## src/rtl/uart_rx.sv

```systemverilog
// Oversampled 8N1 UART receiver.
// Synchronises rx, validates the start bit at mid-bit, samples each data bit
// at mid-bit (LSB first) and checks the stop bit. Received bytes go out on a
// valid/ready handshake. frame_err and overrun are single-cycle pulses.
module uart_rx #(
    parameter int OVERSAMPLING = 16,
    parameter int DATA_BITS    = 8
) (
    input  logic                 clk,
    input  logic                 rst_n,
    input  logic                 tick,
    input  logic                 rx,
    output logic [DATA_BITS-1:0] data,
    output logic                 valid,
    input  logic                 ready,
    output logic                 frame_err,
    output logic                 overrun
);

    localparam int TW = $clog2(OVERSAMPLING);
    localparam int BW = (DATA_BITS > 1) ? $clog2(DATA_BITS) : 1;

    // Tick count at the centre of the start bit, and at one full bit period.
    localparam logic [TW-1:0] MID_CNT  = TW'(OVERSAMPLING / 2 - 1);
    localparam logic [TW-1:0] LAST_CNT = TW'(OVERSAMPLING - 1);
    localparam logic [BW-1:0] LAST_BIT = BW'(DATA_BITS - 1);

    typedef enum logic [2:0] {
        IDLE  = 3'd0,
        START = 3'd1,
        DATA  = 3'd2,
        STOP  = 3'd3,
        BREAK = 3'd4
    } state_t;

    logic                 rx_meta_reg;
    logic                 rs;

    state_t               state_reg,     state_next;
    logic [TW-1:0]        tick_cnt_reg,  tick_cnt_next;
    logic [BW-1:0]        bit_cnt_reg,   bit_cnt_next;
    logic [DATA_BITS-1:0] shift_reg,     shift_next;
    logic [DATA_BITS-1:0] data_reg,      data_next;
    logic                 valid_reg,     valid_next;
    logic                 frame_err_reg, frame_err_next;
    logic                 overrun_reg,   overrun_next;

    // Two-flop synchroniser on the asynchronous serial line; idles high.
    always_ff @(posedge clk or negedge rst_n) begin
        if (!rst_n) begin
            rx_meta_reg <= 1'b1;
            rs          <= 1'b1;
        end else begin
            rx_meta_reg <= rx;
            rs          <= rx_meta_reg;
        end
    end

    // State, counters, shift register and output registers.
    always_ff @(posedge clk or negedge rst_n) begin
        if (!rst_n) begin
            state_reg     <= IDLE;
            tick_cnt_reg  <= '0;
            bit_cnt_reg   <= '0;
            shift_reg     <= '0;
            data_reg      <= '0;
            valid_reg     <= 1'b0;
            frame_err_reg <= 1'b0;
            overrun_reg   <= 1'b0;
        end else begin
            state_reg     <= state_next;
            tick_cnt_reg  <= tick_cnt_next;
            bit_cnt_reg   <= bit_cnt_next;
            shift_reg     <= shift_next;
            data_reg      <= data_next;
            valid_reg     <= valid_next;
            frame_err_reg <= frame_err_next;
            overrun_reg   <= overrun_next;
        end
    end

    // Next-state logic: frame sequencing, byte delivery and error pulses.
    always_comb begin
        state_next     = state_reg;
        tick_cnt_next  = tick_cnt_reg;
        bit_cnt_next   = bit_cnt_reg;
        shift_next     = shift_reg;
        data_next      = data_reg;
        valid_next     = valid_reg;
        frame_err_next = 1'b0;
        overrun_next   = 1'b0;

        // Consumer handshake; a delivery below in the same cycle overrides.
        if (valid_reg && ready) begin
            valid_next = 1'b0;
        end

        case (state_reg)
            IDLE: begin
                if (!rs) begin
                    state_next    = START;
                    tick_cnt_next = '0;
                end
            end

            START: begin
                if (tick) begin
                    if (tick_cnt_reg == MID_CNT) begin
                        tick_cnt_next = '0;
                        bit_cnt_next  = '0;
                        // Still low at mid start bit: genuine frame, else glitch.
                        state_next    = rs ? IDLE : DATA;
                    end else begin
                        tick_cnt_next = tick_cnt_reg + TW'(1);
                    end
                end
            end

            DATA: begin
                if (tick) begin
                    if (tick_cnt_reg == LAST_CNT) begin
                        tick_cnt_next = '0;
                        // LSB arrives first, so shift right inserting at MSB.
                        shift_next    = {rs, shift_reg[DATA_BITS-1:1]};
                        if (bit_cnt_reg == LAST_BIT) begin
                            bit_cnt_next = '0;
                            state_next   = STOP;
                        end else begin
                            bit_cnt_next = bit_cnt_reg + BW'(1);
                        end
                    end else begin
                        tick_cnt_next = tick_cnt_reg + TW'(1);
                    end
                end
            end

            STOP: begin
                if (tick) begin
                    if (tick_cnt_reg == LAST_CNT) begin
                        tick_cnt_next = '0;
                        if (rs) begin
                            state_next = IDLE;
                            if (!valid_reg || ready) begin
                                data_next  = shift_reg;
                                valid_next = 1'b1;
                            end else begin
                                // Previous byte still pending: keep it, drop this one.
                                overrun_next = 1'b1;
                            end
                        end else begin
                            frame_err_next = 1'b1;
                            state_next     = BREAK;
                        end
                    end else begin
                        tick_cnt_next = tick_cnt_reg + TW'(1);
                    end
                end
            end

            BREAK: begin
                // A held-low line must return high before a new start is hunted.
                if (rs) begin
                    state_next = IDLE;
                end
            end

            default: begin
                state_next = IDLE;
            end
        endcase
    end

    assign data      = data_reg;
    assign valid     = valid_reg;
    assign frame_err = frame_err_reg;
    assign overrun   = overrun_reg;

endmodule
```

## config.mk

```make
export PLATFORM = ihp-sg13g2
export DESIGN_NAME = uart_rx
export DESIGN_NICKNAME = d
export VERILOG_FILES = /design/src/rtl/uart_rx.sv
export SDC_FILE = /design/constraint.sdc
export NUM_CORES = 1
export LEC_CHECK = 0
export BUFFER_PORTS_ARGS = -buffer_cell sg13g2_buf_2
export CAP_MARGIN = 20
export CORE_MARGIN = 20
export CORE_UTILIZATION = 42
export DETAILED_ROUTE_END_ITERATION = 6
export PLACE_DENSITY = 0.59
export SYNTH_ARGS = -nofsm -noshare
export SYNTH_HDL_FRONTEND = slang
export SYNTH_SLANG_ARGS = --single-unit
```

## constraint.sdc

```tcl
create_clock -name clk -period 1.65 [get_ports clk]
set_input_delay 0.2475 -clock clk [delete_from_list [all_inputs] [get_ports clk]]
set_output_delay 0.2475 -clock clk [all_outputs]
set_load 0.05 [all_outputs]
```

# Yosys cells after proc, flatten, opt, wreduce, memory -nomap -nowiden
# Cells that the tools add are included.
[word_totals]
reg_bits = 31
input_bits = 5
output_inout_bits = 11
wordCells = 80
[classes]
addsub = 2
eq_ne = 17
muxes = 39
reduce_logical = 12
[op_table]
columns = ["op", "count"]
rows = [
  ["$mux 3", 15],
  ["$mux 4", 5],
  ["$ne 2x2->1 const B", 9],
  ["$mux 1", 15],
  ["$pmux 3 s5", 1],
  ["$pmux 4 s3", 1],
  ["$reduce_and 5->1", 2],
  ["$reduce_and 9->1", 1],
  ["$eq 3x2->1 const B", 2],
  ["$eq 3x3->1 const B", 2],
  ["$pmux 3 s2", 1],
  ["$add 4x1->4 const B", 1],
  ["$eq 4x3->1 const B", 1],
  ["$eq 4x4->1 const B", 1],
  ["$reduce_and 4->1", 1],
  ["$add 3x1->3 const B", 1],
  ["$eq 3x1->1 const B", 1],
  ["$logic_not 3->1", 1],
  ["$reduce_and 3->1", 1],
  ["$reduce_bool 3->1", 1],
  ["$mux 2", 1],
  ["$ne 2x1->1 const B", 1],
  ["$reduce_bool 2->1", 1],
  ["$reduce_or 2->1", 1],
  ["3 further kinds", 3],
]

# Depth between registers and ports, before layout
# Gate-level depths: netlist of run 1.
[depth]
ltp_word = 7
mapped_depth = 6
ltp_nobuf = 5

# Least setup slack after synthesis of run 1
# OpenSTA, ideal clock, no wires.
[synth_path]
path_kind = "reg-to-reg"
startpoint = "register tick_cnt_reg[0]"
endpoint = "register data_reg[0] (netlist: data[0])"
setup_ns = 0.121
arrival_time_ns = 1.093
required_time_ns = 1.529
slack_ns = 0.436
path_stages_with_launch = 7
path_buffers = 1
synth_period_minus_slack_ns = 1.214
path_cell_list = "dfrbpq_1 > nand3_1 > nor3_2 > nand3_1 > nand3b_1 > buf_4 > mux2_1"
[synth_between]
elab_chain_len = 2
[synth_rtl]
columns = ["item", "line", "source"]
rows = [
  ["start, declared", "40", "logic [TW-1:0] tick_cnt_reg, tick_cnt_next;"],
  ["start signal, assigned", "72", "tick_cnt_reg <= tick_cnt_next;"],
  ["$eq 4x4->1", "139", "if (tick_cnt_reg == LAST_CNT) begin"],
  ["$reduce_and 5->1 (no source line)", "--", ""],
  ["end signal, assigned", "75", "data_reg <= data_next;"],
  ["end, declared", "43", "logic [DATA_BITS-1:0] data_reg, data_next;"],
]
# Every way passes these cells.
# A chain may end at the register's enable or synchronous reset.

# Final worst setup path of run 1
[layout_path]
startpoint = "register tick_cnt_reg[0]"
endpoint = "register data_reg[3] (netlist: data[3])"
# The elaborated chain is that of the path after synthesis.

==> summary.md, run 1 <==
| Metric | Value |
|---|---|
| Status | `finished clean` |
| CTS max path bufs | `2` |
| All-Layer GR Usage | `4.14%` |
| Worst reg2reg path depth | `6` |
| Crit start category | `register` |
| Top cell type's share of synthesized area | `61.1%` |
| TritonRoute pass-1 iters | `4` |
| Commonest non-fill, non-tap cell in the layout | `dfrbpq_1` |
| Worst path slowest cell | `dfrbpq_1` |
| Tmin final | `1.23 ns` |
| CP Data Required Time | `1.75 ns` |
| DR vias | `922` |
| Crit path cell chain | `nand3_1, nor3_2, nand3_1, nand3b_1, buf_1, mux2_1` |
| Resize count post-CTS | `0` |
| Initial antenna violation count | `0` |
| IO Port Bufs | `15` |
| Die Y | `117 um` |
| I/O pin count | `16` |
| CTS tree | `done` |
| Via density | `6.15` |
| Vias in the first global route | `1,009` |
| FP Rows | `19` |
| Clock Tree Root | `buf_4` |
| Clock Sinks | `31` |
| Max-fanout violation count | `0` |
| Routed wl Metal3 | `1710 um` |
| Crit-path max FO | `8` |
| Worst EP arrival | `1.34 ns` |
| Worst Skew | `0.00518 ns` |
| RSZ-0062 raised after global routing | `false` |
| Detailed Route Iter0 Violations | `29` |
| Antenna cell count | `0` |
| Syn_area_per_cell | `20.9 um2` |
| Critical Path Source | `tick_cnt_reg[0]` |
| Leakage | `180 nW` |
| First-pass GRT wire length | `6080 um` |
| Post-route setup TNS | `0 ns` |
| Area Growth Syn to Fin | `12.4%` |
| Slew Viols, Final | `0` |
| Slew Limit Headroom | `89.9%` |
| CP most frequent cell | `nand3_1` |
| Hold Fails Final Rpt | `0` |
| Final setup fails | `0` |
| Cell taking the most area after synthesis | `dfrbpq_1` |
| Die width | `117 um` |
| Share of layout cells above drive strength 1 | `18.7%` |
| Top post-synthesis cells by area | `dfrbpq_1 (61%), mux2_1 (12%), o21ai_1 (4.7%), nand2_1 (2.3%), nand3_1 (2.2%)` |
| Post-synthesis cell count | `119` |
| Hold Crit Start | `rx` |
| Synth Register Bits | `31` |
| Clk slew on worst S/H paths | `0.04 ns` |
| CP Class | `register to register` |
| Core Footprint | `0.00548 mm2` |
| Crit path capture type | `register` |
| Reg2reg start | `tick_cnt_reg[0]` |
| Routed wire per std cell | `24.6 um` |
| Dpl hpwl | `2700 um` |
| Yosys cell types | `25` |
| ANT nets after route | `0` |
| Routed WL | `3680 um` |
| Worst VDD drop | `0.00295 V` |
| Final non-filler cell total | `150` |
| Clock Latency Late Sink | `0.22 ns` |
| Mapped cell area | `0.00249 mm2` |
| Tap cells | `0` |
| Dpl cells | `140` |
| Die footprint | `0.0137 mm2` |
| Postcts setup bufs | `0` |
| Final period util | `74.8%` |
| Yosys warns | `1` |
| Sequential fraction of the synthesis area | `61.1%` |
| Nets@finish | `156` |
| Ys flop type | `dfrbpq_1` |
| WHS Path Cells | `2` |
| Pwr dens | `589 mW/mm2` |
| Initial core utilization | `45.3%` |
| Remaining global-route overflow | `0` |
| Pin count of the biggest net entering global routing | `9` |
| Metal4 WL | `28 um` |
| Routability cong. | `0.478` |
| Syn nets | `124` |
| H-tree depth | `3` |
| Max-Cap Viols | `0` |
| Upper clock frequency limit | `0.810 GHz` |
| CTS Buf Count | `9` |
| Most frequent cells in the layout | `dfrbpq_1 (31), mux2_1 (16), buf_2 (16)` |
| HP Class | `input port to register` |
| Worst Tran Pin Value | `0.254 ns` |
| Hold Buf Count CTS | `0` |
| Wire length on Metal2 | `1950 um` |
| R2R setup slack | `0.42 ns` |
| DRC violations left | `0` |
| Largest stage delay, worst path | `0.26 ns` |
==> critical path, delay by kind of cell (launching register included) <==
kind | cells | cell delay, ns
AND/OR/NAND/NOR | 4 | 0.49
flip-flops | 1 | 0.26
multiplexers | 1 | 0.18
buffers and inverters | 1 | 0.20
==> per-stage QoR <==
step                setup slack (ns)  hold WS, ns  power (mW)  cell area (um2)  util [%]
floorplan                      0.436        0.184        1.24             2490         -
global placement               0.431        0.185        1.28             2660      48.5
detailed placement             0.412        0.190        1.28             2660      48.5
CTS                            0.403        0.131        1.65             2790      51.0
global route                   0.251        0.115        1.71             2790      51.0
finish                         0.415        0.134        1.64             2790      51.0
==> cell usage after synthesis, types with 2 or more instances <==
master and instances:
nand3b_1 3, o21ai_1 13, a21o_1 3, or2_1 2, buf_1 2, nor2b_1 3, inv_1 5, nand3_1 6
nor3_1 4, mux2_1 16, and2_1 3, nor2_1 5, nand2_1 8, dfrbpq_1 31, nand2b_1 4, a21oi_1 2
==> layout make-up <==
class	instances	area (um2)
Sequential cell	31	1520
Fill cell	316	2690
Clock inverter	1	5.44
Timing Repair Buffer	25	210
Inverter	5	27.2
Clock buffer	9	131
Multi-Input combinational cell	79	902
==> layer usage <==
metal / track usage [%] / vias to the layer above / share of wire, %
Metal1: - / 502 / -
Metal2: 10.5 / 414 / 53
Metal3: 6.55 / 6 / 46
Metal4: 0 / 0 / 0.76
Metal5: 0 / - / 0
==> cell families (layout without fill, tap and decap cells) <==
kind of cell / count (synthesis) / in the layout / share of synthesized area [%]
muxes: 17 / 17 / 12.5
AOI/OAI and AO/OA: 19 / 19 / 7.44
DFF: 31 / 31 / 61.1
buffers and inverters: 9 / 40 / 2.63
and+or+nand+nor: 43 / 43 / 16.4
==> final timing paths <==
path                                end
setup / recovery                data[3]
hold / removal              rx_meta_reg
setup reg to reg                data[3]
hold reg to reg                      rs
max in group asynchronous       data[0]
min in group asynchronous  shift_reg[7]
==> power by group <==
| group | switching (mW) | internal [mW] |
|---|---|---|
| logic | 0.0841 | 0.0651 |
| registers | 0.0433 | 1.08 |
| clock network | 0.169 | 0.201 |
| total | 0.297 | 1.35 |
No activity file was read; power rests on OpenSTA's default activity.
==> inputs of run 2 (changes only) <==
- PLACE_DENSITY: 0.59 -> 0.62
- clock period: 1.65 -> 1 ns (I/O delays scaled with it)
==> summary.md, run 2 (synthesis gave the netlist of run 1 again) <==
| Metric | Value |
|---|---|
| Status | `finished, violations left (was finished clean)` |
| Failing checks | `negative setup slack` |
| Die width | `117 um (unchanged)` |
| Switching portion of total power | `18.4% (was 18.0%)` |
| Clock Sinks | `31 (unchanged)` |
| Antenna cell count | `0 (unchanged)` |
| Routability cong. | `0.482 (was 0.478)` |
| Crit-path max FO | `8 (unchanged)` |
| Post-route setup TNS | `-0.515 ns (was 0 ns)` |
| Register Area | `0.00153 mm2 (was 0.00152 mm2)` |
| Psw | `0.538 mW (was 0.297 mW)` |
| CP Class | `register to register (unchanged)` |
| Leakage | `168 nW (was 180 nW)` |
| Clock Latency Late Sink | `0.21 ns (was 0.22 ns)` |
| All-Layer GR Usage | `4.23% (was 4.14%)` |
| TritonRoute pass-1 iters | `4 (unchanged)` |
| Via density | `5.72 (was 6.15)` |
| Dpl hpwl | `2790 um (was 2700 um)` |
| Worst Tran Pin Value | `0.224 ns (was 0.254 ns)` |
| CP Data Required Time | `1.09 ns (was 1.75 ns)` |
| Worst VDD drop | `0.00510 V (was 0.00295 V)` |
| Pwr dens | `956 mW/mm2 (was 589 mW/mm2)` |
| Clock Tree Root | `buf_4 (unchanged)` |
| Final non-filler cell total | `175 (was 150)` |
| Worst Hold End | `rx_meta_reg (unchanged)` |
| Logic pwr share | `13.6% (was 9.1%)` |
| Die footprint | `0.0137 mm2 (unchanged)` |
| Hold Fails Final Rpt | `0 (unchanged)` |
| FP Rows | `19 (unchanged)` |
| Nets@finish | `175 (was 156)` |
| Total power | `2.92 mW (was 1.64 mW)` |
| ANT nets after route | `0 (unchanged)` |
| WHS Path Cells | `2 (unchanged)` |
| Slew Limit Headroom | `91.1% (was 89.9%)` |
| Clk slew on worst S/H paths | `0.04 ns (about the same)` |
| Remaining global-route overflow | `0 (unchanged)` |
| Int Power | `2.38 mW (was 1.35 mW)` |
| I/O pin count | `16 (unchanged)` |
| Max-fanout violation count | `0 (unchanged)` |
| Initial core utilization | `45.3% (unchanged)` |
| IO Port Bufs | `15 (unchanged)` |
| Dpl cells | `155 (was 140)` |
| Register share of total power | `62.6% (was 68.4%)` |
| HP Class | `input port to register (unchanged)` |
| DRC violations left | `0 (unchanged)` |
| Most frequent cells in the layout | `buf_1 (30), dfrbpq_1 (27), mux2_1 (16), buf_2 (16), o21ai_1 (13) (was dfrbpq_1 (31), mux2_1 (16), buf_2 (16))` |
| Slew Viols, Final | `0 (unchanged)` |
| Tap cells | `0 (unchanged)` |
| Upper clock frequency limit | `0.944 GHz (was 0.810 GHz)` |
| Share of layout cells above drive strength 1 | `22.3% (was 18.7%)` |
| Hold Buf Count CTS | `0 (unchanged)` |
| Final setup fails | `16 (was 0)` |
| Reg2reg start | `tick_cnt_reg[0] (unchanged)` |
| First-pass GRT wire length | `6370 um (was 6080 um)` |
| Worst reg2reg path depth | `6 (unchanged)` |
| Worst EP arrival | `1.15 ns (was 1.34 ns)` |
| Max-Cap Viols | `0 (unchanged)` |
| H-tree depth | `3 (unchanged)` |
| Area Growth Syn to Fin | `22.9% (was 12.4%)` |
| Core Footprint | `0.00548 mm2 (unchanged)` |
| CTS Buf Count | `9 (unchanged)` |
| Initial antenna violation count | `0 (unchanged)` |
| Vias in the first global route | `1,073 (was 1,009)` |
| # fillers | `298 (was 316)` |
| CTS max path bufs | `2 (unchanged)` |
| Final period util | `106% (was 74.8%)` |
| RSZ-0062 raised after global routing | `true (was false)` |
| CTS tree | `done (unchanged)` |
| Detailed Route Iter0 Violations | `61 (was 29)` |
| Commonest non-fill, non-tap cell in the layout | `buf_1 (was dfrbpq_1)` |
| Tmin final | `1.06 ns (was 1.23 ns)` |
| DR vias | `1,001 (was 922)` |
| Multi-input gate area | `907 um2 (was 902 um2)` |
| Die Y | `117 um (unchanged)` |
| Hold Crit Start | `rx (unchanged)` |
| R2R setup slack | `-0.06 ns (was 0.42 ns)` |
| Crit path capture type | `register (unchanged)` |
| Clk pwr share | `23.8% (was 22.5%)` |
| Pin count of the biggest net entering global routing | `9 (unchanged)` |
| Final Worst Setup Slack | `-0.0595 ns (was 0.415 ns)` |
| Routed WL | `3810 um (was 3680 um)` |
| Crit start category | `register (unchanged)` |
| Reg-to-Reg End | `data[4] (was data[3])` |
| Worst Skew | `0.00551 ns (was 0.00518 ns)` |
| Routed wire per std cell | `21.8 um (was 24.6 um)` |
run 2: routing by layer:
layer,wire length [um],up-vias,global-route usage [%],part of all wire (%)
Metal2,2060,432,10.2,54
Metal4,75,0,0,2.0
Metal1,-,550,-,-
Metal5,0,-,0,0
Metal3,1670,19,7.09,44
run 2: critical path: stages, from the launching register on:
cell and delay (ns):
dfrbpq_2 0.18, nand3_1 0.11, nor3_2 0.10, nand3_1 0.13, nand3b_1 0.16, buf_8 0.12
mux2_1 0.13
run 2: power by group through the flow:
stage	Combinational (mW)	Clock [mW]	Sequential, mW
after floorplan	0.196	0	1.86
final	0.397	0.696	1.83
after CTS	0.351	0.711	1.82
after global placement	0.332	0	1.84
after global routing	0.449	0.764	1.83
after detailed placement	0.351	0	1.84
run 2: how the worst max path moves through the flow:
stage                               start      end  slack (ns)
after global routing      tick_cnt_reg[0]  data[3]       -0.13
final                     tick_cnt_reg[0]  data[4]       -0.06
after detailed placement  tick_cnt_reg[0]  data[3]       -0.04
after floorplan           tick_cnt_reg[0]  data[0]       -0.19
after global placement    tick_cnt_reg[0]  data[3]       -0.01
after CTS                 tick_cnt_reg[0]  data[3]       -0.06
run 2: what timing repair did:
item                       CTS  global route
pin swaps                    0             4
setup buffers                0             4
setup endpoints to repair   19            24
resized for setup            0             8
run 2: per-stage QoR:
step | hold WS, ns | utilization [%] | area (um2) | setup WS (ns)
after floorplan | 0.184 | - | 2520 | -0.194
after global placement | 0.185 | 51.3 | 2810 | -0.0100
after detailed placement | 0.187 | 51.3 | 2810 | -0.0440
after CTS | 0.0273 | 54.6 | 2990 | -0.0624
after global routing | 0.0195 | 55.7 | 3060 | -0.130
final | 0.0350 | 55.7 | 3060 | -0.0595
run 2: area by class of cell:
class                   instances  area share (%)
repair buffers                 44            13.5
clock inverters                 1           0.178
multi-input cells              79            29.7
clock buffers                  15            5.70
flip-flops and latches         31            49.9
inverters                       5           0.950
==> inputs of run 3 (changes only) <==
- ABC_AREA: unset -> 1
- PLACE_DENSITY: 0.62 -> 0.61
==> summary.md, run 3 <==
| Metric | Value |
|---|---|
| Status | `finished clean (was finished, violations left)` |
| Remaining global-route overflow | `0 (unchanged)` |
| Crit-path max FO | `8 (unchanged)` |
| Cell taking the most area after synthesis | `dfrbpq_1 (unchanged)` |
| Via density | `5.57 (was 5.72)` |
| Most common cell in the netlist | `nand2_1 (was dfrbpq_1)` |
| Vias in the first global route | `1,224 (was 1,073)` |
| Worst Hold End | `rx_meta_reg (unchanged)` |
| Antenna cell count | `0 (unchanged)` |
| Share of layout cells above drive strength 1 | `25.9% (was 22.3%)` |
| Worst reg2reg path depth | `8 (was 6)` |
| Core Footprint | `0.00595 mm2 (was 0.00548 mm2)` |
| Commonest non-fill, non-tap cell in the layout | `nand2_1 (was buf_1)` |
| Top cell type's share of synthesized area | `57.6% (was 61.1%)` |
| CP Data Required Time | `1.08 ns (was 1.09 ns)` |
| Synth Register Bits | `31 (unchanged)` |
| RSZ-0062 raised after global routing | `true (unchanged)` |
| Detailed Route Iter0 Violations | `88 (was 61)` |
| Final instance area | `0.00317 mm2 (was 0.00306 mm2)` |
| Post-synthesis cell count | `166 (was 119)` |
| WHS Path Cells | `2 (unchanged)` |
| IO Port Bufs | `15 (unchanged)` |
| I/O pin count | `16 (unchanged)` |
| H-tree depth | `3 (unchanged)` |
| First-pass GRT wire length | `7050 um (was 6370 um)` |
| Initial antenna violation count | `0 (unchanged)` |
| Routability cong. | `0.474 (was 0.482)` |
| Routed wire per std cell | `20.0 um (was 21.8 um)` |
| Largest stage delay, worst path | `0.20 ns (was 0.18 ns)` |
| Die footprint | `0.0142 mm2 (was 0.0137 mm2)` |
| Pwr dens | `1020 mW/mm2 (was 956 mW/mm2)` |
| Final setup fails | `0 (was 16)` |
| CTS tree | `done (unchanged)` |
| Slew Limit Headroom | `90.4% (was 91.1%)` |
| Die width | `119 um (was 117 um)` |
| Initial core utilization | `44.3% (was 45.3%)` |
| Sequential fraction of the synthesis area | `57.6% (was 61.1%)` |
| Crit start category | `register (unchanged)` |
| Hold Fails Final Rpt | `0 (unchanged)` |
| Syn_area_per_cell | `15.9 um2 (was 20.9 um2)` |
| Nets@finish | `226 (was 175)` |
| Dpl hpwl | `3250 um (was 2790 um)` |
| Tmin final | `0.991 ns (was 1.06 ns)` |
| R2R setup slack | `0.009 ns (was -0.06 ns)` |
| Reg2reg start | `tick_cnt_reg[0] (unchanged)` |
| FP Rows | `20 (was 19)` |
| Synth top cells by count | `nand2_1 (41), dfrbpq_1 (31), o21ai_1 (24) (was dfrbpq_1 (31), mux2_1 (16), o21ai_1 (13))` |
| CTS Buf Count | `9 (unchanged)` |
| Fin Hold WS | `0.0383 ns (was 0.0350 ns)` |
| Yosys warns | `1 (unchanged)` |
| Crit path capture type | `register (unchanged)` |
| Hold Buf Count CTS | `0 (unchanged)` |
| Reg-to-Reg End | `data[6] (was data[4])` |
| Clock Tree Root | `buf_4 (unchanged)` |
| Clock Latency Late Sink | `0.22 ns (was 0.21 ns)` |
| Hold Crit Start | `rx (unchanged)` |
| Worst path slowest cell | `dfrbpq_2 (unchanged)` |
| Worst EP arrival | `1.07 ns (was 1.15 ns)` |
| Top post-synthesis cells by area | `dfrbpq_1 (58%), nand2_1 (11%), o21ai_1 (8.3%), nor2_1 (4.4%), inv_1 (4.3%) (was dfrbpq_1 (61%), mux2_1 (12%), o21ai_1 (4.7%), nand2_1 (2.3%), nand3_1 (2.2%))` |
| Area Growth Syn to Fin | `20.4% (was 22.9%)` |
| Routed WL | `4400 um (was 3810 um)` |
| Slew Viols, Final | `0 (unchanged)` |
| Final period util | `99.1% (was 106%)` |
| Ys flop type | `dfrbpq_1 (unchanged)` |
| Pin count of the biggest net entering global routing | `9 (unchanged)` |
| Worst Tran Pin Value | `0.241 ns (was 0.224 ns)` |
| DRC violations left | `0 (unchanged)` |
| Max-Cap Viols | `0 (unchanged)` |
| CP most frequent cell | `nand2_2 (was nand3_1)` |
| Most frequent cells in the layout | `nand2_1 (41), dfrbpq_1 (26), o21ai_1 (24) (was buf_1 (30), dfrbpq_1 (27), mux2_1 (16), buf_2 (16), o21ai_1 (13))` |
| Mapped cell area | `0.00263 mm2 (was 0.00249 mm2)` |
| Worst Skew | `0.00404 ns (was 0.00551 ns)` |
| Max-fanout violation count | `0 (unchanged)` |
| Post-route setup TNS | `0 ns (was -0.515 ns)` |
| Tap cells | `0 (unchanged)` |
| CTS max path bufs | `2 (unchanged)` |
| TritonRoute pass-1 iters | `4 (unchanged)` |
| Clock Sinks | `31 (unchanged)` |
| HP Class | `input port to register (unchanged)` |
| ANT nets after route | `0 (unchanged)` |
| Clk slew on worst S/H paths | `0.04 ns (about the same)` |
| DR vias | `1,225 (was 1,001)` |
| Upper clock frequency limit | `1.01 GHz (was 0.944 GHz)` |
| Cell Area, Placed | `0.00288 mm2 (was 0.00281 mm2)` |
| Syn nets | `171 (was 124)` |
| CP Class | `register to register (unchanged)` |
| Leakage | `184 nW (was 168 nW)` |
| # fillers | `365 (was 298)` |
| Die Y | `119 um (was 117 um)` |
| Yosys cell types | `18 (was 25)` |
| All-Layer GR Usage | `4.56% (was 4.23%)` |
| Worst VDD drop | `0.0112 V (was 0.00510 V)` |
| Crit path cell chain | `nand2_2, nor2b_2, nand2_2, nor2_2, nand3_1, buf_4, buf_8, o21ai_1 (was nand3_1, nor3_2, nand3_1, nand3b_1, buf_8, mux2_1)` |
[run 3: worst max path at each step]
stage / from / endpoint
2_1_floorplan: tick_cnt_reg[0] / data[7]
3_3_place_gp: state_reg[0] / state_reg[2]
3_5_place_dp: tick_cnt_reg[1] / data[6]
4_1_cts: tick_cnt_reg[1] / data[6]
5_1_grt: tick_cnt_reg[0] / data[2]
6_report: tick_cnt_reg[0] / data[6]
[run 3: cell families after synthesis]
kind of cell | share of synthesized area, %
buffers and inverters | 7.58
AND/OR/NAND/NOR | 23.6
flip-flops | 57.6
XOR/XNOR | 0.551
AO/OA/AOI/OAI | 10.7
[run 3: metal layers]
layer	wire [um]	part of all wire [%]	track usage, %
Metal2	2310	52	11.7
Metal3	1870	42	6.88
Metal4	231	5.2	0.340
Metal5	0	0	0
[run 3: cell type report]
class                   instances  area [um2]  area share (%)
repair buffers                 47         425            13.4
flip-flops and latches         31        1530            48.2
inverters                      22         129            4.06
clock buffers                   9         131            4.12
clock inverters                 1        5.44           0.172
multi-input cells             110         954            30.1
[run 3: critical path, delay by kind of cell (launching register included)]
family                 cells  cell delay, ns
and+or+nand+nor            5            0.38
DFF                        1            0.20
AOI/OAI and AO/OA          1            0.09
buffers and inverters      2            0.18
[run 3: timing repair]
action | CTS | global route
pin swaps | 0 | 10
setup buffers | 2 | 9
setup endpoints to repair | 19 | 26
gates resized for setup | 7 | 16
[run 3: report_power, final]
group	internal [mW]	total, mW	switching [mW]
clock	0.331	0.620	0.289
combinational	0.265	0.670	0.405
sequential	1.86	1.95	0.0843
[run 3: per-stage QoR]
step	setup WS, ns	power [mW]	instances	util (%)
after floorplan	0.0503	2.32	166	-
after global placement	0.0160	2.49	199	48.4
after detailed placement	-0.0514	2.53	199	48.4
after CTS	0.000231	3.18	211	51.3
after global routing	-0.0689	3.39	220	53.3
final	0.00923	3.24	220	53.3
